$ cat config.mk
export PLATFORM = asap7
export DESIGN_NAME = csd2bin_sched
export DESIGN_NICKNAME = d
export VERILOG_FILES = /design/src/rtl/csd2bin_sched.sv
export SDC_FILE = /design/constraint.sdc
export NUM_CORES = 1
export LEC_CHECK = 0
export BUFFER_PORTS_ARGS = -buffer_cell BUFx4_ASAP7_75t_R
export CAP_MARGIN = 0
export CELL_PAD_IN_SITES_DETAIL_PLACEMENT = 2
export CELL_PAD_IN_SITES_GLOBAL_PLACEMENT = 2
export CORE_MARGIN = 1.2
export CORE_UTILIZATION = 26
export CORNER = BC
export DETAILED_ROUTE_END_ITERATION = 8
export PLACE_DENSITY = 0.81
export SYNTH_ARGS = -nofsm -noshare
export SYNTH_HDL_FRONTEND = slang
export SYNTH_SLANG_ARGS = --single-unit
$ cat constraint.sdc
# times in ps, capacitances in fF
create_clock -name clk -period 273 [get_ports clk]
set_clock_uncertainty 15 [all_clocks]
set_input_delay 40.95 -clock clk [delete_from_list [all_inputs] [get_ports clk]]
set_output_delay 40.95 -clock clk [all_outputs]
set_load 1 [all_outputs]
$ cat src/rtl/csd2bin_sched.sv
// Round-robin scheduler that shares one combinational CSD-to-binary converter
// between two requesters and registers the result behind a valid/ready port.

module csd2bin #(
  parameter int W = 5
) (
  input  logic [2*W-1:0] x,
  output logic [W-1:0]   y,
  output logic           err
);

  logic [W-1:0] pos;
  logic [W-1:0] neg;
  logic [W-1:0] ill;

  // Split the word into +1 and -1 bit masks; illegal digits land in neither.
  genvar gi;
  generate
    for (gi = 0; gi < W; gi++) begin : g_digit
      assign pos[gi] = (x[2*gi +: 2] == 2'b01);
      assign neg[gi] = (x[2*gi +: 2] == 2'b10);
      assign ill[gi] = (x[2*gi +: 2] == 2'b11);
    end
  endgenerate

  assign y   = pos - neg;
  assign err = |ill;

endmodule

module csd2bin_sched #(
  parameter int W        = 5,
  parameter int CNT_SIZE = 5
) (
  input  logic                clk,
  input  logic                rst_n,
  input  logic                req0_valid,
  input  logic [2*W-1:0]      req0_x,
  output logic                req0_ready,
  input  logic                req1_valid,
  input  logic [2*W-1:0]      req1_x,
  output logic                req1_ready,
  output logic                out_valid,
  input  logic                out_ready,
  output logic [W-1:0]        out_y,
  output logic                out_id,
  output logic                out_err,
  output logic [CNT_SIZE-1:0] conv_cnt
);

  typedef enum logic {
    S_EMPTY = 1'b0,
    S_FULL  = 1'b1
  } state_t;

  state_t              state_q, state_d;
  logic                last_q, last_d;
  logic [W-1:0]        y_q, y_d;
  logic                id_q, id_d;
  logic                err_q, err_d;
  logic [CNT_SIZE-1:0] cnt_q, cnt_d;

  logic           grant0;
  logic           grant1;
  logic           acc_en;
  logic           accept;
  logic           transfer;
  logic           sel_id;
  logic [2*W-1:0] sel_x;
  logic [W-1:0]   conv_y;
  logic           conv_err;

  // Contention goes to whichever requester was not served last.
  assign grant0 = req0_valid & (~req1_valid | last_q);
  assign grant1 = req1_valid & (~req0_valid | ~last_q);

  assign acc_en     = rst_n & ((state_q == S_EMPTY) | out_ready);
  assign req0_ready = acc_en & grant0;
  assign req1_ready = acc_en & grant1;
  assign accept     = req0_ready | req1_ready;
  assign transfer   = (state_q == S_FULL) & out_ready;

  assign sel_id = req1_ready;
  assign sel_x  = req1_ready ? req1_x : req0_x;

  csd2bin #(
    .W(W)
  ) u_csd2bin (
    .x  (sel_x),
    .y  (conv_y),
    .err(conv_err)
  );

  always_comb begin
    state_d = state_q;
    last_d  = last_q;
    y_d     = y_q;
    id_d    = id_q;
    err_d   = err_q;
    cnt_d   = cnt_q;

    case (state_q)
      S_EMPTY: if (accept) state_d = S_FULL;
      S_FULL:  if (out_ready && !accept) state_d = S_EMPTY;
      default: state_d = S_EMPTY;
    endcase

    if (accept) begin
      y_d    = conv_y;
      id_d   = sel_id;
      err_d  = conv_err;
      last_d = sel_id;
    end

    if (transfer) begin
      cnt_d = cnt_q + {{(CNT_SIZE-1){1'b0}}, 1'b1};
    end
  end

  always_ff @(posedge clk) begin
    if (!rst_n) begin
      state_q <= S_EMPTY;
      last_q  <= 1'b1;
      y_q     <= '0;
      id_q    <= 1'b0;
      err_q   <= 1'b0;
      cnt_q   <= '0;
    end else begin
      state_q <= state_d;
      last_q  <= last_d;
      y_q     <= y_d;
      id_q    <= id_d;
      err_q   <= err_d;
      cnt_q   <= cnt_d;
    end
  end

  assign out_valid = (state_q == S_FULL);
  assign out_y     = y_q;
  assign out_id    = id_q;
  assign out_err   = err_q;
  assign conv_cnt  = cnt_q;

endmodule

==> impl_metrics.yaml <==
status:
  outcome: "complete, but fails checks"
  violations: "negative setup slack"
sta:
  rsz0062_at_grt: "yes"
  fin_crit_ps: 276.5
  setup-violations-final: 2
  period_share_pct: 101.3
  worst_pin_slew_ps: 39.04
  max_freq_mhz: 3617
  slew_headroom_pct: 87.80
  hold_viol_final: 0
  setup_ws_ps: -3.500
  slew_viol_final: 0
floorplanning:
  core_um2: 50.42
  rows: 26
  io_pins: 40
  die_y_um: 9.652
  die_w_um: 9.652
  die-area_um2: 93.16
  initial_core_util_pct: 27.13
route:
  wl_per_cell_um: 1.589
  vias: 1149
  drc: 0
  drt_iter0_drc: 15
  finalWirelength_um: 348
  post_drt_via_cell_ratio: 5.247
  dr.pass1.iters: 3
  postRouteAntennaNets: 0
placement:
  dp_hpwl_um: 304.9
  finalWeightedCongestion: 0.5045
  placed_cell_area_um2: 19.87
  io_buffer_count: 39
  placed_cells: 214
critical_path:
  required_ps: 284
  crit_arrival_ps: 288
  crit_path_end_kind: "register"
  r2r_slack_ps: -3
  crit_type: "register to register"
  critPathMaxFanout: 5
  r2r_cells: 13
  start_kind: "register"
  regToRegEndpoint: "out_y[4]$_SDFFE_PN0P_"
  r2r-start: "last_q$_SDFFE_PN1P_"
clock_tree:
  cts_sinks: 14
  cts_root_buffer: "BUFx2"
  cts_tree: "done"
  clk_pin_slew_ps: 19
  clk_latency_ps: 32
  ctsLongestPathBuffers: 2
  htreeDepth: 1
  numCtsBuffers: 3
  holdBufCountCts: 0
logic_synthesis:
  synth_warnings: 1
  yosys-top-cells-area: "DFFHQNx1, AO21x1, OA21x2, AND2x2, INVx1"
  ys_ff_latch: 14
  syn-cell-area_um2: 13.68
  synth_area_per_cell_um2: 0.1179
  synth_fp_nets: 143
  synth_top_area_cell: "DFFHQNx1"
  synth_cell_types: 24
  ys_seq_area_share_pct: 29.85
  synth_cells: 116
  synth_top_area_share_pct: 29.85
worst_hold_path:
  min_delay_path_depth: 3
  hp-start: "req0_valid"
  min_to: "out_id$_SDFFE_PN0P_"
  min-delay-path-class: "primary input to register"
layout:
  drive_above_1_share_pct: 56.29
  fin_area_um2: 20.47
  multi_input_area_um2: 8.384
  final.fill_count: 339
  areaGrowthSynthToFinish_pct: 49.68
  antenna_cells: 0
  final_cells: 219
  nNetsFinal: 195
  regArea_um2: 4.082
  fin_util_pct: 40.60
global_routing:
  grt_pass1_vias: 1276
  grt_pass1_wl_um: 569
  grt_use_total_pct: 4.825
  grt_max_degree: 15
  gr-total-overflow: 0
pwr:
  power.leakage_nw: 13.47
  power_density_nw_per_um2: 11390
  ir_drop_v: 0.001821
job:
  cap_violations: 0
-- worst max path at each step --
stage / startpoint / to / depth (start not counted)
floorplan: out_valid$_SDFF_PN0_ / out_y[4]$_SDFFE_PN0P_ / 14
CTS: last_q$_SDFFE_PN1P_ / out_y[2]$_SDFFE_PN0P_ / 12
finish: last_q$_SDFFE_PN1P_ / out_y[4]$_SDFFE_PN0P_ / 13
global placement: req0_valid / out_y[4]$_SDFFE_PN0P_ / 15
detailed placement: req0_valid / out_y[4]$_SDFFE_PN0P_ / 15
global route: out_valid$_SDFF_PN0_ / out_y[4]$_SDFFE_PN0P_ / 13
-- routing by layer --
layer  track usage (%)  wire length (um)
M5               1.828                17
M7                   0                 0
M6                   0                 0
M2               8.606               123
M4               2.432                34
M3               10.48               174
-- power by group --
part           switching [mW]  internal, mW  leakage [nW]
logic                  0.0363        0.0587          11.0
clock network          0.0263        0.0236         0.217
registers             0.00220        0.0860          2.24
-- cell usage after synthesis, drive strengths merged --
cell    instances
OAI21           2
AND2           11
OA21           10
FA              2
INV            20
OR3             3
NAND2           6
AOI21           3
BUF             5
DFFHQN         14
OA211           4
XNOR2           4
AO22            1
AND3            6
OR2             3
NOR2            2
AO221           3
AO21           12
MAJ             2
XOR2            3
-- worst max-delay path, cell delays in order (launching register included) --
cell	delay [ps]
DFFHQNx1	41
OA21x2	21
NAND2x2	13
INVx4	9
AND2x4	14
AO21x1	17
AND2x2	17
FAx1	22
BUFx3	20
MAJx2	17
AO21x1	13
MAJx2	18
XNOR2x1	15
OA21x2	16
-- registers in the layout, indices dropped and copies added (netlist names) --
| name | cells |
|---|---|
| out_id | 1 |
| out_err | 1 |
| out_valid | 1 |
| out_y | 5 |
| conv_cnt | 5 |
| last_q | 1 |
-- placed cells by master, fill, tap and decap left out, drive strengths merged --
cell type and n:
AOI21 3, OA21 10, OA211 4, MAJ 2, OR3 3, XNOR2 4, OR2 3, OAI21 2
AO21 12, INV 20, NOR2 2, DFFHQN 14, XOR2 3, NAND2 6, BUF 56, FA 2
AO22 1, AO221 3, AND3 6, AND2 11
-- layout make-up --
class                   instances  share of cell area (%)
clock buffers                   4                   1.638
repair buffers                 52                   25.57
multi-input cells              77                   40.95
inverters                      20                   4.487
well taps                      52                   7.407
flip-flops and latches         14                   19.94
-- cell families after synthesis --
| family | after synthesis | synth area share, % |
|---|---|---|
| AOI/OAI and AO/OA | 35 | 26.97 |
| and+or+nand+nor | 31 | 20.26 |
| buffers and inverters | 25 | 9.701 |
| DFF | 14 | 29.85 |
| xor gates and xnor gates | 7 | 8.316 |
| adders and majority gates | 4 | 4.904 |
-- metrics by stage --
stage / hold WS (ps) / setup TNS [ps] / setup WS [ps] / power [mW]
global placement: 32.26 / -68.93 / -29.69 / 0.1832
CTS: 28.50 / -7.456 / -3.750 / 0.2337
floorplan: 31.26 / -46.35 / -38.02 / 0.1482
global route: 28.18 / -22.67 / -11.60 / 0.2418
finish: 28.76 / -4.370 / -3.500 / 0.2331
detailed placement: 33.03 / -81.42 / -34.99 / 0.1850
-- timing repair --
| action | CTS | global route |
|---|---|---|
| pin swaps | 5 | 1 |
| gates resized for setup | 3 | 1 |
| endpoints found under the setup margin | 2 | 2 |
| gates cloned | 0 | 0 |
| setup buffers | 0 | 1 |
Power figures use the tool's default switching activity.
